<file path="src/rtl/uart_coe_loader.sv">
`default_nettype none
// ============================================================================
// Module      : uart_coe_loader
// Description : 8N1 UART receiver that packs bytes little-endian into 32-bit
//               words and issues one-cycle write strobes into Instruction
//               Memory (adr[14]=0) and then Data Memory (adr[14]=1).
// Revision    : 1.0 - initial release
// ============================================================================
module uart_coe_loader #(
  parameter int CLKS_PER_BIT   = 78,
  parameter int IM_WORDS       = 16384,
  parameter int DM_WORDS       = 16384,
  parameter int TIMEOUT_CYCLES = 7800
) (
  input  logic        iUpgClock,
  input  logic        iUpgResetN,
  input  logic        iUartRx,
  output logic        oUpgWriteEnable,
  output logic [14:0] oUpgAddress,
  output logic [31:0] oUpgData,
  output logic        oUpgDone,
  output logic        oFrameError
);

  localparam int BCW = (CLKS_PER_BIT > 1) ? $clog2(CLKS_PER_BIT) : 1;
  localparam int TCW = $clog2(TIMEOUT_CYCLES + 1);
  localparam int TOTAL_WORDS = IM_WORDS + DM_WORDS;

  localparam logic [BCW-1:0] C_BIT_LAST = BCW'(CLKS_PER_BIT - 1);
  localparam logic [BCW-1:0] C_BIT_HALF = BCW'(CLKS_PER_BIT / 2 - 1);
  localparam logic [TCW-1:0] C_TMO_LAST = TCW'(TIMEOUT_CYCLES - 1);
  localparam logic [14:0]    C_LAST_WORD = 15'(TOTAL_WORDS - 1);
  localparam logic [14:0]    C_IM_WORDS  = 15'(IM_WORDS);
  localparam logic [13:0]    C_IM_OFFSET = 14'(IM_WORDS);

  localparam logic [1:0] S_IDLE  = 2'd0;
  localparam logic [1:0] S_START = 2'd1;
  localparam logic [1:0] S_DATA  = 2'd2;
  localparam logic [1:0] S_STOP  = 2'd3;

  logic           rx_meta_q, rx_sync_q;
  logic [1:0]     st_q, st_d;
  logic [BCW-1:0] bit_cnt_q, bit_cnt_d;
  logic [2:0]     bit_idx_q, bit_idx_d;
  logic [7:0]     shift_q, shift_d;
  logic           w_byte_valid, w_frame_err;

  logic [1:0]     byte_idx_q;
  logic [23:0]    word_q;
  logic [TCW-1:0] tmo_q;
  logic [14:0]    word_cnt_q;
  logic [13:0]    w_dm_idx;
  logic [14:0]    w_adr;

  // Two-flop synchronizer for the asynchronous RX line; resets to idle-high.
  always_ff @(posedge iUpgClock or negedge iUpgResetN) begin
    if (!iUpgResetN) begin
      rx_meta_q <= 1'b1;
      rx_sync_q <= 1'b1;
    end else begin
      rx_meta_q <= iUartRx;
      rx_sync_q <= rx_meta_q;
    end
  end

  // RX state machine next-state logic: mid-bit sampling, LSB first.
  always_comb begin
    st_d         = st_q;
    bit_cnt_d    = bit_cnt_q;
    bit_idx_d    = bit_idx_q;
    shift_d      = shift_q;
    w_byte_valid = 1'b0;
    w_frame_err  = 1'b0;
    case (st_q)
      S_IDLE: begin
        bit_cnt_d = '0;
        if (!rx_sync_q) st_d = S_START;
      end
      S_START: begin
        if (bit_cnt_q == C_BIT_HALF) begin
          bit_cnt_d = '0;
          bit_idx_d = '0;
          st_d      = rx_sync_q ? S_IDLE : S_DATA;  // high here means a glitch
        end else begin
          bit_cnt_d = bit_cnt_q + 1'b1;
        end
      end
      S_DATA: begin
        if (bit_cnt_q == C_BIT_LAST) begin
          bit_cnt_d = '0;
          shift_d   = {rx_sync_q, shift_q[7:1]};
          if (bit_idx_q == 3'd7) st_d = S_STOP;
          else                   bit_idx_d = bit_idx_q + 1'b1;
        end else begin
          bit_cnt_d = bit_cnt_q + 1'b1;
        end
      end
      S_STOP: begin
        if (bit_cnt_q == C_BIT_LAST) begin
          bit_cnt_d    = '0;
          st_d         = S_IDLE;
          w_byte_valid = rx_sync_q;
          w_frame_err  = !rx_sync_q;
        end else begin
          bit_cnt_d = bit_cnt_q + 1'b1;
        end
      end
      default: st_d = S_IDLE;
    endcase
  end

  // RX state registers and sticky frame-error flag.
  always_ff @(posedge iUpgClock or negedge iUpgResetN) begin
    if (!iUpgResetN) begin
      st_q        <= S_IDLE;
      bit_cnt_q   <= '0;
      bit_idx_q   <= '0;
      shift_q     <= '0;
      oFrameError <= 1'b0;
    end else begin
      st_q      <= st_d;
      bit_cnt_q <= bit_cnt_d;
      bit_idx_q <= bit_idx_d;
      shift_q   <= shift_d;
      if (w_frame_err) oFrameError <= 1'b1;
    end
  end

  // Region select: first IM_WORDS go to IM, the rest are re-based into DM.
  // The 14-bit subtraction wraps modulo 2^14, which is exactly the index.
  assign w_dm_idx = word_cnt_q[13:0] - C_IM_OFFSET;
  assign w_adr    = (word_cnt_q < C_IM_WORDS) ? {1'b0, word_cnt_q[13:0]}
                                              : {1'b1, w_dm_idx};

  // Word assembly, partial-word timeout, write strobe and completion.
  always_ff @(posedge iUpgClock or negedge iUpgResetN) begin
    if (!iUpgResetN) begin
      byte_idx_q      <= '0;
      word_q          <= '0;
      tmo_q           <= '0;
      word_cnt_q      <= '0;
      oUpgWriteEnable <= 1'b0;
      oUpgAddress     <= '0;
      oUpgData        <= '0;
      oUpgDone        <= 1'b0;
    end else begin
      oUpgWriteEnable <= 1'b0;
      // An accepted byte takes priority over a simultaneous timeout expiry.
      if (w_byte_valid && !oUpgDone) begin
        tmo_q <= '0;
        if (byte_idx_q == 2'd3) begin
          byte_idx_q      <= '0;
          oUpgWriteEnable <= 1'b1;
          oUpgAddress     <= w_adr;
          oUpgData        <= {shift_q, word_q};
        end else begin
          word_q[{byte_idx_q, 3'b000} +: 8] <= shift_q;
          byte_idx_q <= byte_idx_q + 1'b1;
        end
      end else if (byte_idx_q != 2'd0) begin
        if (tmo_q == C_TMO_LAST) begin
          byte_idx_q <= '0;
          tmo_q      <= '0;
        end else begin
          tmo_q <= tmo_q + 1'b1;
        end
      end else begin
        tmo_q <= '0;
      end
      // Counter advances in the strobe cycle; done follows one cycle later.
      if (oUpgWriteEnable) begin
        word_cnt_q <= word_cnt_q + 1'b1;
        if (word_cnt_q == C_LAST_WORD) oUpgDone <= 1'b1;
      end
    end
  end

endmodule
`default_nettype wire
</file>
<file path="config.mk">
export PLATFORM = asap7
export DESIGN_NAME = uart_coe_loader
export DESIGN_NICKNAME = d
export VERILOG_FILES = /design/src/rtl/uart_coe_loader.sv
export SDC_FILE = /design/constraint.sdc
export NUM_CORES = 1
export LEC_CHECK = 0
export BUFFER_PORTS_ARGS = -buffer_cell BUFx2_ASAP7_75t_R
export CORE_AREA = 1 1 16.4 13.5
export CORNER = TC
export DETAILED_ROUTE_END_ITERATION = 10
export DIE_AREA = 0 0 17.4 14.5
export PLACE_DENSITY = 0.66
export RECOVER_POWER = 50
export SYNTH_ARGS = -nofsm -noshare
export SYNTH_HDL_FRONTEND = slang
export SYNTH_SLANG_ARGS = --single-unit
</file>
<file path="constraint.sdc">
# times in ps, capacitances in fF
create_clock -name iUpgClock -period 275 [get_ports iUpgClock]
set_input_delay 0 -clock iUpgClock [delete_from_list [all_inputs] [get_ports iUpgClock]]
set_output_delay 0 -clock iUpgClock [all_outputs]
set_load 0.5 [all_outputs]
</file>
==> reports/summary.json, run 1 <==
{
  "dp_hpwl_mm": 1.03,
  "fillers": 925,
  "cts.path.max_buffers": 2,
  "detailedRoute.firstIterationViolations": 148,
  "die_w_um": 17.4,
  "grt_setup_unrepaired": "yes",
  "timing.critical_path.from_type": "flop",
  "path_class": "reg -> reg",
  "endpoint_kind": "flop",
  "finish.utilization_pct": 56.6,
  "cts_num_sinks": 126,
  "dr_total_vias": 5398,
  "vias_per_cell": 6.23,
  "clock_tree.htree_level_count": 4,
  "worst_clock_skew_ps": 4.72,
  "synth.cell_area_um2": 83.3,
  "min_setup_slack_post_route_ps": -12.3,
  "cellPowerDensity_nw_per_um2": 8920,
  "global_router_s_overall_resource_usage_pct": 7.56,
  "starting_utilization_of_the_core_area_pct": 43.7,
  "grt_first_pass_wirelength_mm": 2.48,
  "grt_start_max_net_pins": 43,
  "wl_mm": 1.49,
  "worstRegToRegCells": 8,
  "worst_hold_path_type": "in -> reg",
  "synthDistinctLibCells": 29,
  "critPathMaxFanout": 5,
  "crit_arrival_ps": 362,
  "critical_path.cell_chain": "BUFx3 -> NOR3x1 -> AND4x1 -> AND4x2 -> BUFx6f -> BUFx12f -> NAND2x2 -> OA21x2",
  "antenna_cells_inserted": 0,
  "final_cell_mix": "DFFASRHQNx1_ASAP7_75t_R, TIEHIx1_ASAP7_75t_R, BUFx2_ASAP7_75t_R",
  "layout-drive-gt1-share_pct": 36.3,
  "layout.cells.non_filler": 867,
  "report.final.slew_viol_count": 0,
  "req_time_crit_path_ps": 349,
  "first_global_vias": 5105,
  "die_area_um2": 252,
  "floorplan.core_area_um2": 190,
  "register_bit_count_reported_by_yosys": 126,
  "synthesis.instances": 522,
  "p_leak_nw": 96.3,
  "failing_checks": "negative setup slack",
  "fin_crit_ps": 287,
  "wl_per_cell_um": 1.72,
  "synth_warnings": 1,
  "totalPowerFinal_w": 0.000962,
  "globalRoute.totalOverflow": 0,
  "fmaxAchievable_mhz": 3480,
  "cts.root.buffer_cell": "BUFx4_ASAP7_75t_R",
  "drc": 0,
  "register_area_share_after_synthesis_pct": 57.4,
  "final_setup_violation_count": 73,
  "routability_congestion": 0.558,
  "mean_cell_area_of_the_mapped_netlist_um2": 0.160,
  "nets": 765,
  "syn2layout_area_growth_pct": 29.5,
  "boundaryPins": 53,
  "power.ir.vdd_worst_mv": 4.27,
  "first_pass_iters": 3,
  "die_y_um": 14.5,
  "crit_slowest_cell": "DFFASRHQNx1_ASAP7_75t_R",
  "cpPeakStageDelay_ps": 61,
  "multiInputGateArea_um2": 31.6,
  "placement_rows": 46,
  "tritoncts.num_buffers": 17,
  "area.sequential_um2": 47.8,
  "antenna_violating_nets_post_route": 0,
  "setup-tns-final_ps": -561,
  "report.final.hold_viol_count": 0,
  "dp_cells": 807,
  "holdWs_ps": 3.87,
  "worst_pin_slew_ps": 184,
  "port_buffers": 52,
  "cts_tree": "done",
  "final_worst_path_cycle_share_pct": 104,
  "max-cap-violations": 0,
  "cts.clk_slew.worst_paths_ps": 14,
  "slew_headroom_pct": 42.4,
  "holdPathStages": 6,
  "clk_latency_ps": 82,
  "run_status": "finished, violations left"
}
-- worst max-delay path: cells and delay by family (launching register included) --
family	cells	cell delay (ps)
buffers and inverters	3	77
and+or+nand+nor	4	117
DFF	1	61
AOI/OAI and AO/OA	1	19
-- cell usage after synthesis (all sizes together) --
| library cell | count | area (um2) |
|---|---|---|
| XOR2 | 13 | 2.08 |
| OA21 | 53 | 5.41 |
| AOI21 | 32 | 3.73 |
| OA211 | 2 | 0.233 |
| AOI22 | 1 | 0.146 |
| INV | 65 | 2.84 |
| AO22 | 2 | 0.262 |
| OAI21 | 13 | 1.52 |
| NAND2 | 66 | 5.77 |
| NOR3 | 2 | 0.321 |
| NOR2 | 3 | 0.262 |
| AND3 | 21 | 1.84 |
| BUF | 30 | 2.32 |
| OR2 | 9 | 0.787 |
| AO32 | 1 | 0.117 |
| OR3 | 17 | 1.49 |
| OR5 | 3 | 0.350 |
| NAND3 | 1 | 0.160 |
| OR4 | 13 | 1.33 |
| AND2 | 34 | 2.97 |
| AND4 | 5 | 0.510 |
| AND5 | 2 | 0.233 |
| XNOR2 | 2 | 0.335 |
| AO21 | 5 | 0.452 |
| TIEHI | 1 | 0.0437 |
| DFFASRHQN | 126 | 47.8 |
-- power by group --
group | internal [W] | switching (W) | leakage (nW)
sequential | 0.000307 | 0.00000348 | 17.8
combinational | 0.0000252 | 0.0000468 | 70.9
clock | 0.000344 | 0.000236 | 7.52
-- final cells by class --
cell class | count | share of cell area, %
inverter | 65 | 2.64
clock inverter | 9 | 1.18
tie | 126 | 5.11
sequential | 126 | 44.3
clock buffer | 23 | 4.08
timing repair buffer | 126 | 10.9
tap | 92 | 2.49
multi-input combinational | 300 | 29.3
-- logic make-up (layout without fill, tap and decap cells) --
family / after synthesis / in the layout / synth area share (%)
buf+inv: 95 / 223 / 6.20
compound gates: 109 / 109 / 14.3
flops: 126 / 126 / 57.4
xor+xnor: 15 / 15 / 2.91
simple gates: 176 / 176 / 19.2
other cells: 1 / 126 / 0.0525
-- registers in the layout (all words and copies together), names as in the netlist, 2 cells and up --
signal	cells
word_cnt_q	15
word_q	24
bit_cnt_q	7
tmo_q	13
shift_q	8
bit_idx_q	3
oUpgData	32
oUpgAddress	15
byte_idx_q	2
st_q	2
-- per-stage QoR --
step	cell area [um2]	setup slack (ps)
floorplan	89.9	-28.0
global placement	98.4	-15.9
detailed placement	98.4	-17.3
CTS	108	-12.9
global route	108	-20.1
finish	108	-12.3
-- repair_timing --
item                                    in CTS  in global routing
setup buffers                                9                  2
pin swaps                                    6                  4
cloned                                       6                  1
hold endpoints to repair                    90                  0
endpoints found under the setup margin      77                 93
hold buffers                                10                  0
resized for setup                           26                  7
-- layer usage --
metal  routed length, um  vias to the layer above  global-route usage [%]
M4                   112                       45                    2.44
M1                     -                     2041                       -
M3                   745                      232                    14.7
M7                     0                        -                       0
M2                   599                     3080                    18.0
M6                     0                        0                       0
M5                    37                        0                    2.04
-- final timing paths --
check | end | slack, ps | start
max in group asynchronous | rx_meta_q$_DFF_PN1_ | 178 | iUpgResetN
min in group asynchronous | oUpgAddress[11]$_DFFE_PN0P_ | 9 | iUpgResetN
max | oUpgData[30]$_DFFE_PN0P_ | -12 | bit_cnt_q[2]$_DFF_PN0_
min | rx_meta_q$_DFF_PN1_ | 4 | iUartRx
max reg2reg | oUpgData[30]$_DFFE_PN0P_ | -12 | bit_cnt_q[2]$_DFF_PN0_
min reg2reg | rx_sync_q$_DFF_PN1_ | 47 | rx_meta_q$_DFF_PN1_
Power figures use the tool's default switching activity.
==> run 2: changes to the inputs <==
CORE_AREA = 1.2 1.2 16.6 13.7   (was 1 1 16.4 13.5)
DIE_AREA = 0 0 17.8 14.9   (was 0 0 17.4 14.5)
SKIP_LAST_GASP = 1   (was not set)
==> run 2 against run 1 <==
Compared with the run above: the flow still finishes with violations (negative setup slack); combinational power increased by 2%; sequential cell count unchanged; maximum frequency is 1.2% higher; sequential power about the same; largest power group unchanged; design area is 0.58% lower; clock power about the same; die area increased by 5.1%; register-to-register slack improved by 3 ps; first-iteration DRC count down 10%; highest routed layer unchanged; total power is 0.12% lower; via count increased by 0.24%.
==> reports/summary.json, run 2 (synthesized netlist as in run 1, its figures left out) <==
{
  "run_status": "finished, violations left",
  "failing_checks": "negative setup slack",
  "cts.root.buffer_cell": "BUFx4_ASAP7_75t_R",
  "vias_per_cell": 6.27,
  "first_global_vias": 5095,
  "min_setup_slack_post_route_ps": -8.99,
  "detail_route.wirelength.m2_um": 606,
  "wl_mm": 1.48,
  "cts.clk_slew.worst_paths_ps": 15,
  "req_time_crit_path_ps": 339,
  "grt_setup_unrepaired": "yes",
  "first_pass_iters": 4,
  "antenna_violating_nets_post_route": 0,
  "post-route-cell-area_um2": 107,
  "finish.utilization_pct": 57.5,
  "dp_hpwl_mm": 1.04,
  "starting_utilization_of_the_core_area_pct": 44.7,
  "share_seq_of_total_power_pct": 32.3,
  "total_switching_power_w": 0.000275,
  "drc": 0,
  "largest_reg_flops": 32,
  "layout-drive-gt1-share_pct": 35.2,
  "antenna_cells_inserted": 0,
  "critical_path.cell_chain": "OR3x1 -> OR5x1 -> OR4x1 -> BUFx6f -> NAND2x1 -> OA21x2",
  "final_setup_violation_count": 70,
  "die_area_um2": 265,
  "report.final.slew_viol_count": 0,
  "area.sequential_um2": 47.8,
  "global_router_s_overall_resource_usage_pct": 7.02,
  "register_name_with_the_most_flops": "oUpgData",
  "cellPowerDensity_nw_per_um2": 8960,
  "layout_top_registers": "oUpgData x32, word_q x24",
  "die_y_um": 14.9,
  "fmaxAchievable_mhz": 3520,
  "floorplan.core_area_um2": 186,
  "p_leak_nw": 96.5,
  "place_ws_ps": -7.00,
  "m4WireLength_um": 111,
  "wl_per_cell_um": 1.71,
  "power.ir.vdd_worst_mv": 4.69,
  "globalRoute.totalOverflow": 0,
  "crit_slowest_cell": "DFFASRHQNx1_ASAP7_75t_R",
  "multiInputGateArea_um2": 31.2,
  "crit_buf_inv": 1,
  "setup-tns-final_ps": -322,
  "worst_pin_slew_ps": 250,
  "crit_arrival_ps": 348,
  "power_report.internal_total_w": 0.000686,
  "dr_total_vias": 5411,
  "tritoncts.num_buffers": 17,
  "clk_latency_ps": 83,
  "holdWs_ps": 19.3,
  "die_w_um": 17.8,
  "placement_rows": 45,
  "path_class": "reg -> reg",
  "final_worst_path_cycle_share_pct": 103,
  "cts_tree": "done",
  "timing.critical_path.from_type": "flop",
  "nets": 765,
  "port_buffers": 52,
  "clock_tree.htree_level_count": 4,
  "report.final.hold_viol_count": 0,
  "cpPeakStageDelay_ps": 63,
  "power_frac_comb_pct": 7.7,
  "cp_top_family": "simple AND/OR/NAND/NOR gates",
  "detailroute.wirelength.m3_um": 728,
  "max-cap-violations": 0,
  "endpoint_kind": "flop",
  "boundaryPins": 53,
  "fillers": 941,
  "detailedRoute.firstIterationViolations": 133,
  "worst_clock_skew_ps": 5.12,
  "syn2layout_area_growth_pct": 28.7,
  "post_dp_cell_area_um2": 99.1,
  "slew_headroom_pct": 22.0,
  "critPathMaxFanout": 9,
  "worst_hold_path_type": "in -> reg",
  "power_frac_clock_pct": 60.0,
  "routability_congestion": 0.535,
  "fin_crit_ps": 284,
  "grt_start_max_net_pins": 58,
  "cts.path.max_buffers": 2,
  "grt_first_pass_wirelength_mm": 2.45,
  "final_cell_mix": "DFFASRHQNx1_ASAP7_75t_R, TIEHIx1_ASAP7_75t_R, BUFx2_ASAP7_75t_R",
  "power_switching_share_pct": 28.6,
  "cts_num_sinks": 126
}
run 2: cell count changes in the layout (fill, tap and decap cells not counted), sizes merged:
cell | before | now
BUF | 149 | 150
CKINVDC | 2 | 0
INV | 72 | 71
run 2: through the flow:
step | instances | total power [W]
finish | 863 | 0.000961
global route | 863 | 0.000991
CTS | 855 | 0.000965
detailed placement | 811 | 0.000383
global placement | 811 | 0.000382
floorplan | 647 | 0.000362
run 2: what timing repair did:
action                                  4_1_cts  5_1_grt
hold buffers                                 11        1
setup buffers                                 3        2
endpoints found under the hold margin       103        1
gates cloned                                  0        5
endpoints found under the setup margin       74       92
resized for setup                             5       19
pin swaps                                     1        6
run 2: layer usage:
metal	GRT usage, %	part of all wire [%]
M2	16.3	41
M3	13.7	49
M4	2.51	7.5
M5	1.87	2.2
M6	0	0
M7	0	0
run 2: final timing paths:
check	from	to	slack, ps	cells after the start
max in group asynchronous	iUpgResetN	tmo_q[8]$_DFF_PN0_	107	7
hold reg to reg	rx_meta_q$_DFF_PN1_	rx_sync_q$_DFF_PN1_	48	1
setup / recovery	bit_cnt_q[3]$_DFF_PN0_	word_q[15]$_DFFE_PN0P_	-9	6
hold / removal	iUartRx	rx_meta_q$_DFF_PN1_	19	7
setup reg to reg	bit_cnt_q[3]$_DFF_PN0_	word_q[15]$_DFFE_PN0P_	-9	6
min in group asynchronous	iUpgResetN	oUpgData[27]$_DFFE_PN0P_	24	6
run 2: area by class of cell:
cell class / count / area share, %
tap: 90 / 2.45
clock inverter: 6 / 0.530
clock buffer: 24 / 4.30
inverter: 65 / 2.65
timing repair buffer: 126 / 11.3
multi-input combinational: 300 / 29.1
tie: 126 / 5.14
sequential: 126 / 44.6
run 2: tightest hold or removal path, cell delays in order:
cell and delay (ps):
BUFx2_ASAP7_75t_R 15, BUFx2_ASAP7_75t_R 17, BUFx2_ASAP7_75t_R 17, BUFx2_ASAP7_75t_R 17, BUFx2_ASAP7_75t_R 17, BUFx2_ASAP7_75t_R 17, BUFx2_ASAP7_75t_R 17
run 2: power groups by stage:
stage,clock (W),sequential [W],combinational (W)
3_3_place_gp,0,0.000317,0.0000653
5_1_grt,0.000603,0.000310,0.0000786
3_5_place_dp,0,0.000317,0.0000660
2_1_floorplan,0,0.000319,0.0000432
6_report,0.000577,0.000310,0.0000739
4_1_cts,0.000582,0.000310,0.0000722
==> run 3: changes to the inputs <==
CELL_PAD_IN_SITES_DETAIL_PLACEMENT = 1   (was not set)
CELL_PAD_IN_SITES_GLOBAL_PLACEMENT = 2   (was not set)
CORE_AREA = 1.2 1.2 17.1 14.1   (was 1.2 1.2 16.6 13.7)
DIE_AREA = 0 0 18.3 15.3   (was 0 0 17.8 14.9)
PLACE_DENSITY = not set   (was 0.66)
PLACE_DENSITY_LB_ADDON = 0.1   (was not set)
SETUP_SLACK_MARGIN = 30.0   (was not set)
clock period = 303 ps   (was 275 ps; I/O delays follow)
==> run 3 against run 2 <==
Compared with the run above: total power down 12%; hold slack lost 4.6 ps; critical endpoint unchanged; the run now ends clean; via count is 0.26% higher; sequential power decreased by 9.0%; cell count increased by 1.4%; global-route usage increased by 0.54 points; critical path depth unchanged.
==> reports/summary.json, run 3 (synthesized netlist as in run 1, its figures left out) <==
{
  "tritoncts.num_buffers": 17,
  "finish.utilization_pct": 54.1,
  "boundaryPins": 53,
  "cts_num_sinks": 126,
  "p_leak_nw": 99.7,
  "cts_tree": "done",
  "globalRoutem4Util_pct": 2.12,
  "crit_buf_inv": 1,
  "cp_top_family": "simple AND/OR/NAND/NOR gates",
  "multiInputGateArea_um2": 31.3,
  "floorplan.core_area_um2": 201,
  "starting_utilization_of_the_core_area_pct": 41.5,
  "path_class": "reg -> reg",
  "report.final.slew_viol_count": 0,
  "drc": 0,
  "wl_per_cell_um": 1.87,
  "totalPowerFinal_w": 0.000848,
  "final_worst_path_cycle_share_pct": 95.9,
  "worst_clock_skew_ps": 4.78,
  "critPathMaxFanout": 9,
  "globalRoute.totalOverflow": 0,
  "req_time_crit_path_ps": 366,
  "fin_crit_ps": 291,
  "dr_total_vias": 5425,
  "cts.clk_slew.worst_paths_ps": 14,
  "worst_pin_slew_ps": 251,
  "port_buffers": 52,
  "grt_setup_unrepaired": "yes",
  "worstRegToRegCells": 6,
  "largest_reg_flops": 32,
  "layout-drive-gt1-share_pct": 36.5,
  "worst_hold_path_type": "in -> async",
  "crit_arrival_ps": 354,
  "layout_top_registers": "oUpgData x32, word_q x24",
  "grt_start_max_net_pins": 57,
  "slew_headroom_pct": 21.7,
  "antenna_cells_inserted": 0,
  "first_pass_iters": 3,
  "crit_slowest_cell": "DFFASRHQNx1_ASAP7_75t_R",
  "grt_first_pass_wirelength_mm": 2.72,
  "critical_register_to_register_path_endpoint": "word_q[15]$_DFFE_PN0P_",
  "die_w_um": 18.3,
  "max-cap-violations": 0,
  "grt.busiest_layer": "M2",
  "die_area_um2": 280,
  "final_setup_violation_count": 0,
  "final_cell_mix": "DFFASRHQNx1_ASAP7_75t_R, TIEHIx1_ASAP7_75t_R, BUFx2_ASAP7_75t_R",
  "register_to_register_setup_slack_ps": 12,
  "run_status": "finished clean",
  "regToRegStartpoint": "bit_cnt_q[3]$_DFF_PN0_",
  "nets": 775,
  "wl_mm": 1.64,
  "global_router_s_overall_resource_usage_pct": 7.57,
  "cts.root.buffer_cell": "BUFx4_ASAP7_75t_R",
  "syn2layout_area_growth_pct": 30.4,
  "dp_hpwl_mm": 1.13,
  "area.sequential_um2": 47.8,
  "power.ir.vdd_worst_mv": 4.31,
  "endpoint_kind": "flop",
  "cts.path.max_buffers": 2,
  "grt_use_m2_pct": 17.5,
  "placement_rows": 47,
  "grt_use_m3_pct": 15.3,
  "cpPeakStageDelay_ps": 66,
  "clk_latency_ps": 83,
  "routability_congestion": 0.547,
  "antenna_violating_nets_post_route": 0,
  "first_global_vias": 5361,
  "clock_tree.htree_level_count": 4,
  "fmaxAchievable_mhz": 3440,
  "detailedRoute.firstIterationViolations": 82,
  "vias_per_cell": 6.20,
  "critical_path.cell_chain": "OR3x1 -> OR5x1 -> OR4x1 -> BUFx6f -> NAND2x1 -> OA21x2",
  "cellPowerDensity_nw_per_um2": 7810,
  "fillers": 1336,
  "report.final.hold_viol_count": 0,
  "timing.critical_path.from_type": "flop",
  "register_name_with_the_most_flops": "oUpgData",
  "die_y_um": 15.3
}
## run 3: worst max path at each step
| stage | start | endpoint | cells after the start |
|---|---|---|---|
| after floorplan | word_cnt_q[0]$_DFFE_PN0P_ | word_cnt_q[14]$_DFFE_PN0P_ | 5 |
| after global placement | bit_cnt_q[3]$_DFF_PN0_ | oUpgAddress[11]$_DFFE_PN0P_ | 7 |
| after detailed placement | bit_cnt_q[3]$_DFF_PN0_ | oUpgAddress[10]$_DFFE_PN0P_ | 7 |
| after CTS | bit_cnt_q[3]$_DFF_PN0_ | word_q[15]$_DFFE_PN0P_ | 6 |
| after global routing | bit_cnt_q[3]$_DFF_PN0_ | word_q[15]$_DFFE_PN0P_ | 6 |
| final | bit_cnt_q[3]$_DFF_PN0_ | word_q[15]$_DFFE_PN0P_ | 6 |
## run 3: what timing repair did
item                                   4_1_cts  5_1_grt
pin swaps                                    8        7
setup endpoints to repair                   80       92
hold buffers                                13        0
endpoints found under the hold margin      127        0
cloned                                       6        0
setup buffers                               18        5
gates resized for setup                     39        5
## run 3: power breakdown
group | internal [W] | switching [W]
clock network | 0.000305 | 0.000190
registers | 0.000279 | 0.00000303
logic | 0.0000257 | 0.0000451
total | 0.000610 | 0.000239
## run 3: worst register-to-register path: cells and delay by family, from the launching register on
| kind | cells | stage delay, ps |
|---|---|---|
| AO/OA/AOI/OAI | 1 | 23 |
| buffers and inverters | 1 | 27 |
| flip-flops | 1 | 66 |
| AND/OR/NAND/NOR | 4 | 154 |
## run 3: final cells by class
class,count,share of cell area (%)
sequential,126,44.0
multi-input combinational,300,28.9
timing repair buffer,136,12.5
tie,126,5.08
clock buffer,24,4.12
inverter,65,2.62
tap,94,2.52
clock inverter,4,0.309
## run 3: stage by stage
stage,hold slack [ps],cell area (um2),worst slack [ps],TNS [ps],instances
after global routing,16.1,109,6.91,0,875
after floorplan,-26.7,89.9,-0.0452,-0.0452,647
final,14.8,109,12.3,0,875
after global placement,5.65,98.1,8.63,0,805
after detailed placement,5.58,98.1,4.33,0,805
after CTS,12.0,108,12.1,0,870
## run 3: per-layer routing
layer	up-vias	routed length (um)
M1	2057	-
M2	3139	697
M3	179	822
M4	50	78
M5	0	37
M6	0	0
M7	-	0
